`config.mk`:
```
export PLATFORM = asap7
export DESIGN_NAME = irq_ctrl
export DESIGN_NICKNAME = d
export VERILOG_FILES = /design/src/rtl/irq_ctrl.sv
export SDC_FILE = /design/constraint.sdc
export NUM_CORES = 1
export LEC_CHECK = 0
export BUFFER_PORTS_ARGS = -buffer_cell BUFx4_ASAP7_75t_R
export CAP_MARGIN = 5
export CORE_MARGIN = 1.5
export CORE_UTILIZATION = 59
export CORNER = BC
export DETAILED_ROUTE_END_ITERATION = 8
export PLACE_DENSITY_LB_ADDON = 0.12
export SLEW_MARGIN = 20
export SYNTH_ARGS = -nofsm -noshare
export SYNTH_HDL_FRONTEND = slang
export SYNTH_SLANG_ARGS = --single-unit
```
`constraint.sdc`:
```
# times in ps, capacitances in fF
create_clock -name clk -period 434 [get_ports clk]
set_clock_uncertainty 20 [all_clocks]
set_input_delay 65.1 -clock clk [delete_from_list [all_inputs] [get_ports clk]]
set_output_delay 65.1 -clock clk [all_outputs]
set_load 10 [all_outputs]
```
`src/rtl/irq_ctrl.sv`:
```
// Eight-source interrupt controller with a five-register special-register window.
// Optional build macro IRQ_CTRL_PRIO_ROTATE_EN selects rotating instead of fixed priority.
module irq_ctrl #(
   parameter logic [15:0] SR_BASE = 16'h0040
) (
   input  logic        clk,
   input  logic        rst,
   input  logic [7:0]  irq_src,
   input  logic        sr_ie,
   input  logic [15:0] sr_sel,
   input  logic [15:0] sr_in,
   output logic [15:0] sr_out,
   input  logic        irq_ack,
   output logic        irq_out,
   output logic        in_service
);

   localparam logic [15:0] ADDR_MASK = SR_BASE;
   localparam logic [15:0] ADDR_PEND = SR_BASE + 16'd1;
   localparam logic [15:0] ADDR_VEC  = SR_BASE + 16'd2;
   localparam logic [15:0] ADDR_MODE = SR_BASE + 16'd3;
   localparam logic [15:0] ADDR_EOI  = SR_BASE + 16'd4;

   typedef enum logic [1:0] {
      IDLE    = 2'd0,
      REQ     = 2'd1,
      SERVICE = 2'd2
   } state_t;

   state_t      state;
   state_t      state_next;
   logic [7:0]  src_q;
   logic [7:0]  mask;
   logic [7:0]  mode;
   logic [7:0]  pend_edge;
   logic [7:0]  pend;
   logic [7:0]  eligible;
   logic [7:0]  edge_set;
   logic [7:0]  clr_w1c;
   logic [7:0]  clr_ack;
   logic [2:0]  vec;
   logic [2:0]  vec_next;
   logic [2:0]  winner;
   logic [2:0]  search_start;
   logic [2:0]  idx;
   logic        found;
   logic        eoi_wr;
   logic        unused_sr_in;

   assign unused_sr_in = ^sr_in[15:8];

   // Level sources track the registered line directly; only edge sources keep sticky state.
   assign pend     = (pend_edge & ~mode) | (src_q & mode);
   assign eligible = pend & mask;
   assign edge_set = irq_src & ~src_q & ~mode;
   assign clr_w1c  = (sr_ie && (sr_sel == ADDR_PEND)) ? sr_in[7:0] : 8'h00;
   assign clr_ack  = (state == REQ && irq_ack) ? (8'h01 << vec) : 8'h00;
   assign eoi_wr   = sr_ie && (sr_sel == ADDR_EOI);

`ifdef IRQ_CTRL_PRIO_ROTATE_EN
   logic [2:0] prio_ptr;

   always_ff @(posedge clk or negedge rst) begin
      if (!rst)
         prio_ptr <= 3'd0;
      else if (state == SERVICE && eoi_wr)
         prio_ptr <= vec + 3'd1;
   end

   assign search_start = prio_ptr;
`else
   assign search_start = 3'd0;
`endif

   always_comb begin
      found  = 1'b0;
      winner = 3'd0;
      idx    = 3'd0;
      for (int k = 0; k < 8; k++) begin
         idx = search_start + 3'(k);
         if (!found && eligible[idx]) begin
            found  = 1'b1;
            winner = idx;
         end
      end
   end

   // Set wins over any clear landing on the same bit in the same cycle.
   always_ff @(posedge clk or negedge rst) begin
      if (!rst) begin
         src_q     <= 8'h00;
         mask      <= 8'h00;
         mode      <= 8'h00;
         pend_edge <= 8'h00;
      end else begin
         src_q     <= irq_src;
         pend_edge <= ((pend_edge & ~(clr_w1c | clr_ack)) | edge_set) & ~mode;
         if (sr_ie && sr_sel == ADDR_MASK)
            mask <= sr_in[7:0];
         if (sr_ie && sr_sel == ADDR_MODE)
            mode <= sr_in[7:0];
      end
   end

   always_comb begin
      state_next = state;
      vec_next   = vec;
      case (state)
         IDLE: begin
            if (eligible != 8'h00) begin
               state_next = REQ;
               vec_next   = winner;
            end
         end
         REQ: begin
            if (irq_ack)
               state_next = SERVICE;
         end
         SERVICE: begin
            if (eoi_wr)
               state_next = IDLE;
         end
         default: state_next = IDLE;
      endcase
   end

   always_ff @(posedge clk or negedge rst) begin
      if (!rst) begin
         state   <= IDLE;
         vec     <= 3'd0;
         irq_out <= 1'b0;
      end else begin
         state   <= state_next;
         vec     <= vec_next;
         irq_out <= (state_next == REQ);
      end
   end

   assign in_service = (state == SERVICE);

   always_comb begin
      sr_out = 16'h0000;
      if (sr_sel == ADDR_MASK)
         sr_out = {8'h00, mask};
      else if (sr_sel == ADDR_PEND)
         sr_out = {8'h00, pend};
      else if (sr_sel == ADDR_VEC)
         sr_out = {in_service, 12'h000, vec};
      else if (sr_sel == ADDR_MODE)
         sr_out = {8'h00, mode};
   end

endmodule
```
==> flow_summary_export.csv, run 1 <==
group,metric,value,unit
logic_synthesis,postSynthCellCount,235,
clock_tree,tritoncts,"done",
logic_synthesis,synth_top_area_frac,0.433,
routing,routedWlPerCell,1.80,um
power_and_ir_drop,leakagePower,21.8,nW
clock_tree,cts_resized,0,
routing,vias,2597,
routing,routed_wl,675,um
routing,dr_wl_m4,94,um
logic_synthesis,synth-seq-cells,37,
critical_path,rr_worst_depth,5,
floorplan,initial_utilization,0.601,
sta,rsz0062_at_grt,"no",
clock_tree,cts_hold_buf,0,
finish,stdcell_count,374,
routing,remaining_drc_errors,0,
hold_path,hold_depth,1,
place,post_dp_cell_area,39.6,um2
logic_synthesis,avgSynthCellArea,0.138,um2
global_route,grt_pass1_wl,1110,um
hold_path,hold_start,"irq_src[3]",
place,place_congestion,0.562,
clock_tree,htree_num_levels,2,
global_route,grt_pass1_vias,2424,
routing,drtIter0Drc,69,
routing,drtAntennaViolNets,0,
routing,wl_m3,320,um
critical_path,path_max_fanout,4,
floorplan,core-area,53.9,um2
sta,period_needed,341,ps
sta,tightest_slew,77.0,ps
global_route,grt_max_degree,38,
critical_path,required,349,ps
clock_tree,numCtsBuffers,5,
finish,diodes,0,
place,io_buffers,46,
floorplan,die_area,108,um2
logic_synthesis,synth_simple_gate_area_share,0.237,
critical_path,crit_path_start,"sr_sel[5]",
finish,design_area,40.3,um2
floorplan,rows,27,
routing,route.layer.m2.wl,229,um
global_route,grtUsageTotal,0.0776,
sta,maxSlewHeadroom,0.759,
finish,nets,363,
logic_synthesis,synth_area_leaders,"DFFASRHQNx1, INVx1, AND3x1",
logic_synthesis,synth_top_area_cell,"DFFASRHQNx1",
logic_synthesis,yosysSeqAreaShare,0.433,
routing,viasPerCell,6.94,
logic_synthesis,synthAdderAreaFrac,0,
floorplan,die_w,10.4,um
place,hpwlAfterDp,524,um
critical_path,arrival,256,ps
critical_path,crit_path_start_kind,"input pin",
sta,tns,0,ps
power_and_ir_drop,irDropWorstVdd,0.00253,V
logic_synthesis,ys_warn_count,1,
finish,syn2layout_area_growth,24.4,%
finish,layout-drive-gt1-share,0.316,
clock_tree,cts.clk_slew.worst_paths,28,ps
clock_tree,cts_sinks,37,
power_and_ir_drop,power,0.362,mW
sta,whs,6.38,ps
logic_synthesis,syn-cell-area,32.4,um2
logic_synthesis,synth-xor-area-share,0,
hold_path,min-delay-path-class,"input pin to register",
sta,setup_viol,0,
logic_synthesis,synth_compound_area_frac,0.246,
hold_path,whs_endpoint,"src_q[3]",
critical_path,reg2reg_from,"mode[0]",
clock_tree,clk_path_buf_depth,2,
critical_path,max_stage_delay,48,ps
sta,hold_viol_final,0,
run,maxCapViolCount,0,
status,status,"complete, no violations",
floorplan,die-height,10.4,um
critical_path,crit_path_cell_trace,"BUFx4, OR4x1, OR5x1, OR5x2, OAI22x1, AO221x2, BUFx4",
critical_path,r2r-end,"vec[1]",
floorplan,pin_count,62,
clock_tree,cts_setup_buffers,0,
clock_tree,cts_root_buf,"BUFx2",
logic_synthesis,synth_comb_area_leader,"compound AO/OA/AOI/OAI gates",
global_route,grt-ovfl-total,0,
clock_tree,clock_latency,40,ps
power_and_ir_drop,p_per_area,8970,mW/mm2
routing,drtPass1Iterations,4,
critical_path,critPathSlowestCell,"OR5x2",
place,place_inst,366,
sta,period_share,0.786,
sta,fmax,2.93,GHz
critical_path,timing.critical_path.mode_cell,"BUFx4",
critical_path,r2r_slack,230,ps
critical_path,critPathKind,"input pin to output pin",
sta,slew_violations,0,
critical_path,critPathCaptureType,"output pin",
logic_synthesis,ys_types,33,
## how the worst max path moves through the flow
stage	to	slack, ps	depth (start not counted)
after floorplan	sr_out[0]	130	5
after global placement	sr_out[1]	95	7
after detailed placement	sr_out[1]	94	7
after CTS	sr_out[1]	94	7
after global routing	sr_out[1]	89	7
final	sr_out[1]	93	7
## state kept, by name, indices dropped and copies added, names as in the netlist
signal     cells
src_q          8
vec            3
pend_edge      8
state          2
mask           8
mode           8
## critical path: cells and delay by family
kind                   cells  cell delay, ps
AO/OA/AOI/OAI              2              33
buffers and inverters      2              42
AND/OR/NAND/NOR            3             114
## cells by family after synthesis
family          count (synthesis)
simple gates                   79
compound gates                 66
buf+inv                        51
flops                          37
other cells                     2
## Yosys cell counts, drive strengths merged
master and count:
AO21 17, DFFASRHQN 37, AND5 6, OA211 9
AO221 3, OA21 10, OR2 4, TIEHI 1
AO32 8, AOI211 4, INV 40, BUF 11
AND3 19, OA22 2, AO222 5, AND2 7
AO211 1, AOI21 2, OAI22 3, NAND2 19
NOR2 5, OAI21 2, OR3 7, TIELO 1
OR5 2, OR4 10
## layout by cell type, fill, tap and decap left out
master	n
AO211x2	1
OR4x2	1
AO222x2	5
AND5x2	2
NAND2x1	19
AND5x1	4
OR2x2	4
OR4x1	9
TIELOx1	7
OAI21x1	2
AO21x1	17
BUFx2	6
AO32x1	8
AND2x2	7
INVx2	1
DFFASRHQNx1	37
OA211x2	9
OAI22x1	3
INVx3	1
OR3x1	6
OA21x2	10
INVx1	39
BUFx4	46
TIEHIx1	37
OR5x2	1
OR3x2	1
AND3x1	19
OA22x2	2
AO221x2	3
BUFx8	1
AOI21x1	2
OR5x1	1
AOI211x1	4
NOR2x1	5
## per-layer routing
metal  share of wire  up-vias  global-route usage
M7                 0        -                   0
M6                 0        0                   0
M5             0.044        0              0.0277
M4              0.14       35              0.0298
M3              0.47      213               0.148
M2              0.34     1382               0.175
M1                 -      967                   -
## area by class of cell
type                    instances  area, um2
well taps                      54       1.57
tie cells                      44       1.92
fillers                       315       13.6
clock buffers                   7      0.612
inverters                      40       1.76
multi-input cells             145       15.7
repair buffers                 46       4.69
flip-flops and latches         37       14.0
clock inverters                 1     0.0729
## metrics by stage
| step | setup slack, ps | util |
|---|---|---|
| global route | 88.9 | 0.748 |
| floorplan | 130 | - |
| global placement | 95.4 | 0.735 |
| CTS | 93.9 | 0.748 |
| finish | 92.9 | 0.748 |
| detailed placement | 94.0 | 0.735 |
## where the power goes
part	internal, mW	total, mW	switching, mW
registers	0.125	0.142	0.0166
clock network	0.0301	0.0735	0.0434
logic	0.0702	0.147	0.0763
No activity file was read; power rests on OpenSTA's default activity.
==> inputs of run 2 (changes only) <==
Settings changed: CORE_UTILIZATION 59 to 49.
Clock period 434 ps to 290 ps, I/O delays scaled along.
==> run 2 against run 1 <==
Net effect:
- sequential share of layout area down 1.8 points
- non-clock buffer count up 24
- sequential cell count unchanged
- final cell count rose by 7.5%
- setup slack got worse by 88 ps
- design area is 5.6% higher
- worst hold slack lost 4.1 ps
- total power increased by 58%
- register-to-register slack worse by 140 ps
- via count is 3.7% higher
- critical path depth increased by 1
- wire length is 8.4% higher
- critical path type unchanged
- critical endpoint is now sr_out[2]
==> flow_summary_export.csv, run 2 (same netlist as run 1, synthesis figures left out) <==
group,metric,value,unit
critical_path,crit_path_start_kind,"input pin",
floorplan,initial_utilization,0.511,
clock_tree,htree_num_levels,2,
place,place_congestion,0.545,
finish,syn2layout_area_growth,31.3,%
power_and_ir_drop,intPower,0.362,mW
critical_path,path_max_fanout,3,
critical_path,r2r_slack,86,ps
finish,nets,387,
routing,drtPass1Iterations,4,
sta,period_share,0.981,
sta,rsz0062_at_grt,"no",
critical_path,critPathCaptureType,"output pin",
finish,register_area,14.0,um2
routing,routed_wl,732,um
floorplan,die-height,11.1,um
critical_path,arrival,221,ps
global_route,grt_max_degree,38,
critical_path,rr_worst_depth,5,
global_route,grt-ovfl-total,0,
global_route,grtUsagem3,0.143,
power_and_ir_drop,combPwrFrac,0.394,
floorplan,die_area,124,um2
floorplan,die_w,11.1,um
sta,maxSlewHeadroom,0.763,
clock_tree,cts_sinks,37,
power_and_ir_drop,leakagePower,23.6,nW
clock_tree,cts.clk_slew.worst_paths,26,ps
sta,whs,2.28,ps
finish,multiInputGateArea,15.7,um2
finish,fillCellCount,362,
clock_tree,clk_path_buf_depth,2,
run,maxCapViolCount,0,
sta,tightest_slew,75.9,ps
place,io_buffers,46,
place,hpwlAfterDp,547,um
routing,remaining_drc_errors,0,
finish,layout-drive-gt1-share,0.363,
finish,final_common_cell,"BUFx4",
global_route,grtUsageTotal,0.0730,
critical_path,reg2reg_from,"mode[3]",
critical_path,required,227,ps
finish,diodes,0,
finish,post-route-util,0.671,
hold_path,min-delay-path-class,"input pin to register",
global_route,grt_pass1_wl,1190,um
critical_path,r2r-end,"vec[0]",
power_and_ir_drop,p_clk_frac,0.234,
global_route,top_usage_layer,"M2",
status,status,"complete, no violations",
routing,vias,2694,
sta,hold_viol_final,0,
sta,slew_violations,0,
critical_path,crit_path_start,"sr_sel[5]",
sta,setup_viol,0,
sta,fmax,3.51,GHz
global_route,use_m4,0.0269,
clock_tree,tritoncts,"done",
clock_tree,clock_latency,40,ps
critical_path,critPathKind,"input pin to output pin",
clock_tree,numCtsBuffers,5,
routing,viasPerCell,6.70,
power_and_ir_drop,p_seq_frac,0.371,
routing,drtAntennaViolNets,0,
routing,drtIter0Drc,56,
routing,routedWlPerCell,1.82,um
power_and_ir_drop,power,0.572,mW
power_and_ir_drop,p_per_area,13400,mW/mm2
power_and_ir_drop,irDropWorstVdd,0.00367,V
power_and_ir_drop,p_sw_frac,0.367,
floorplan,rows,29,
floorplan,pin_count,62,
clock_tree,cts_root_buf,"BUFx2",
critical_path,critPathCapture,"sr_out[2]",
sta,period_needed,285,ps
floorplan,core-area,63.4,um2
power_and_ir_drop,p_switching,0.210,mW
global_route,m2_usage,0.160,
global_route,grt_pass1_vias,2550,
finish,final_cell_mix,"BUFx4, INVx1, DFFASRHQNx1, TIEHIx1, BUFx2",
run 2: per-stage QoR:
stage	cells	TNS, ps	cell area (um2)	worst slack, ps
3_5_place_dp	375	-1.44	40.3	-0.946
3_3_place_gp	375	0	40.3	0.0271
5_1_grt	402	0	42.6	2.01
6_report	402	0	42.6	5.37
4_1_cts	400	0	42.4	1.09
2_1_floorplan	277	0	34.3	29.5
run 2: what timing repair did:
item,in CTS,in global routing
pin swaps,1,1
hold buffers,17,1
hold endpoints to repair,45,1
resized for setup,0,3
gates cloned,0,0
setup endpoints to repair,2,5
setup buffers,0,1
run 2: layer usage:
layer  wire (um)  up-vias  share of wire
M4            88       34           0.12
M3           343      193           0.47
M7             0        -              0
M1             -     1015              -
M5            31        0          0.042
M6             0        0              0
M2           269     1452           0.37
run 2: cell type report:
class	instances	area share
sequential	37	0.329
timing repair buffer	70	0.156
clock buffer	7	0.0182
clock inverter	1	0.00240
multi-input combinational	145	0.368
tap	58	0.0397
inverter	40	0.0414
tie	44	0.0452
run 2: worst min-delay path by stage:
stage | startpoint | to | slack [ps] | cells after the start
global route | sr_in[1] | mask[1] | 0.3 | 2
global placement | src_q[4] | pend_edge[4] | 25 | 1
CTS | sr_in[6] | pend_edge[6] | 2 | 3
detailed placement | src_q[4] | pend_edge[4] | 26 | 1
finish | sr_in[2] | mask[2] | 2 | 2
floorplan | rst | mask[0] | 7 | 0
run 2: critical path, stage by stage:
cell and delay, ps:
BUFx4 16, OR4x1 26, OR5x1 36, BUFx3 16, OR3x2 30, OAI22x1 12
AO221x2 20, BUFx4f 19
run 2: power groups by stage:
stage	clock network, mW	registers, mW	logic (mW)
after floorplan	0	0.214	0.175
after global placement	0	0.217	0.218
after detailed placement	0	0.217	0.219
after CTS	0.136	0.212	0.225
after global routing	0.141	0.215	0.235
final	0.134	0.212	0.226
==> inputs of run 3 (changes only) <==
Settings changed: ABC_AREA set to 1, CORE_UTILIZATION 49 to 50.
==> run 3 against run 2 <==
Net effect:
- final cell count rose by 11%
- setup slack improved by 3.6 ps
- clock-buffer cell count did not move
- area after synthesis rose by 17%
- sequential power barely moved
- combinational power rose by 12%
- sequential share of layout area fell by 3.4 points
- global-route usage fell by 0.72 points
- critical endpoint unchanged
- largest cell class unchanged
==> flow_summary_export.csv, run 3 <==
group,metric,value,unit
logic_synthesis,synth.cells.most_frequent,"DFFASRHQNx1, OAI21x1, NAND2x1",
routing,dr_wl_m4,60,um
floorplan,die-height,11.7,um
finish,final_common_cell,"BUFx4",
logic_synthesis,synth_area_leaders,"DFFASRHQNx1, OAI21x1, NAND2x1",
critical_path,timing.critical_path.mode_cell,"NOR2x1",
power_and_ir_drop,leakagePower,25.7,nW
sta,tightest_slew,138,ps
sta,setup_viol,0,
routing,route.layer.m2.wl,280,um
global_route,grtUsageTotal,0.0658,
critical_path,critPathKind,"register to output pin",
logic_synthesis,avgSynthCellArea,0.136,um2
place,place_inst,421,
floorplan,pin_count,62,
floorplan,die_w,11.7,um
finish,layout-drive-gt1-share,0.294,
critical_path,path_delay_family,"simple AND/OR/NAND/NOR gates",
sta,fmax,3.56,GHz
power_and_ir_drop,irDropWorstVdd,0.00400,V
logic_synthesis,synth-seq-cells,37,
clock_tree,cts_resized,0,
routing,wl_m3,344,um
logic_synthesis,synth-async-reset-ratio,1.00,
clock_tree,cts_root_buf,"BUFx2",
finish,diodes,0,
sta,slew_violations,0,
hold_path,min-delay-path-class,"input pin to async pin",
global_route,grt-ovfl-total,0,
sta,whs,0.993,ps
logic_synthesis,syn-cell-area,38.0,um2
logic_synthesis,synthFlopType,"DFFASRHQNx1",
status,status,"complete, no violations",
finish,final_cell_mix,"BUFx4, OAI21x1, DFFASRHQNx1, TIEHIx1, NAND2x1",
critical_path,path_max_fanout,3,
routing,viasPerCell,5.95,
sta,hold_viol_final,0,
clock_tree,clk_path_buf_depth,2,
critical_path,crit_path_cell_trace,"INVx1, NOR2x1, NOR2x1, NOR3x1, NOR2x1, NAND3x1, BUFx4",
logic_synthesis,ys_types,24,
critical_path,crit_buf_inv,2,
sta,tns,0,ps
critical_path,arrival,218,ps
routing,routedWlPerCell,1.61,um
finish,syn2layout_area_growth,25.0,%
routing,drtAntennaViolNets,0,
critical_path,max_stage_delay,54,ps
clock_tree,numCtsBuffers,5,
critical_path,crit_path_start_kind,"register",
routing,remaining_drc_errors,0,
global_route,grt_max_degree,38,
floorplan,rows,31,
clock_tree,htree_num_levels,2,
clock_tree,cts.clk_slew.worst_paths,27,ps
logic_synthesis,ys_warn_count,1,
logic_synthesis,postSynthCellCount,280,
floorplan,core-area,72.8,um2
floorplan,initial_utilization,0.523,
clock_tree,tritoncts,"done",
routing,vias,2659,
sta,period_needed,281,ps
critical_path,critPathSlowestCell,"DFFASRHQNx1",
global_route,grt_pass1_vias,2523,
routing,drtPass1Iterations,3,
clock_tree,clock_latency,39,ps
routing,drtIter0Drc,43,
place,hpwlAfterDp,576,um
logic_synthesis,yosysSeqAreaShare,0.369,
routing,routed_wl,721,um
clock_tree,cts_sinks,37,
place,io_buffers,46,
power_and_ir_drop,p_per_area,12100,mW/mm2
logic_synthesis,synth_top_area_cell,"DFFASRHQNx1",
sta,period_share,0.969,
sta,rsz0062_at_grt,"no",
critical_path,critPathCaptureType,"output pin",
sta,maxSlewHeadroom,0.567,
finish,nets,428,
global_route,grt_pass1_wl,1160,um
finish,stdcell_count,447,
place,place_congestion,0.558,
critical_path,required,227,ps
run,maxCapViolCount,0,
floorplan,die_area,137,um2
logic_synthesis,synth_top_area_frac,0.369,
[run 3: cell type report]
class                   instances  area (um2)
fillers                       399        25.2
multi-input cells             190        21.0
flip-flops and latches         37        14.0
repair buffers                 67        6.27
tie cells                      44        1.92
well taps                      62        1.81
inverters                      39        1.78
clock buffers                   7       0.612
clock inverters                 1      0.0729
[run 3: worst register-to-register path: cells and delay by family (launching register included)]
kind	cells	stage delay, ps
AND/OR/NAND/NOR	6	88
buffers and inverters	1	25
AO/OA/AOI/OAI	2	33
flip-flops	1	54
[run 3: where the power goes]
| part | switching (mW) | internal, mW | total [mW] |
|---|---|---|---|
| clock network | 0.0658 | 0.0451 | 0.111 |
| registers | 0.0218 | 0.187 | 0.209 |
| logic | 0.157 | 0.0972 | 0.254 |
[run 3: what timing repair did]
action / in CTS / in global routing
setup buffers: 0 / 0
hold buffers: 18 / 0
hold endpoints to repair: 46 / 0
[run 3: layer usage]
metal,track usage,share of wire
M4,0.0187,0.083
M7,0,0
M3,0.131,0.48
M5,0.0214,0.049
M2,0.148,0.39
M6,0,0
[run 3: cell families (layout without fill, tap and decap cells)]
group,count (synthesis),in the layout,share of synthesized area
other,2,44,0.00230
and+or+nand+nor,128,128,0.371
buffers and inverters,51,114,0.0755
AOI/OAI and AO/OA,62,62,0.183
DFF,37,37,0.369
[run 3: worst paths after layout]
path,startpoint,to,slack [ps],cells past startpoint
max in group asynchronous,rst,pend_edge[0],225,2
hold reg to reg,src_q[4],pend_edge[4],24,2
hold / removal,rst,mode[6],1,2
setup / recovery,mode[2],sr_out[2],9,7
min in group clk,sr_in[5],mode[5],4,3
setup reg to reg,mode[2],vec[0],58,9
[run 3: per-stage QoR]
step	utilization	power (mW)	cell area [um2]	setup slack, ps
after floorplan	-	0.415	39.9	27.9
after global placement	0.626	0.461	45.5	13.1
after detailed placement	0.626	0.463	45.5	12.9
after CTS	0.653	0.576	47.5	10.1
after global routing	0.653	0.595	47.5	0.358
final	0.653	0.574	47.5	9.00
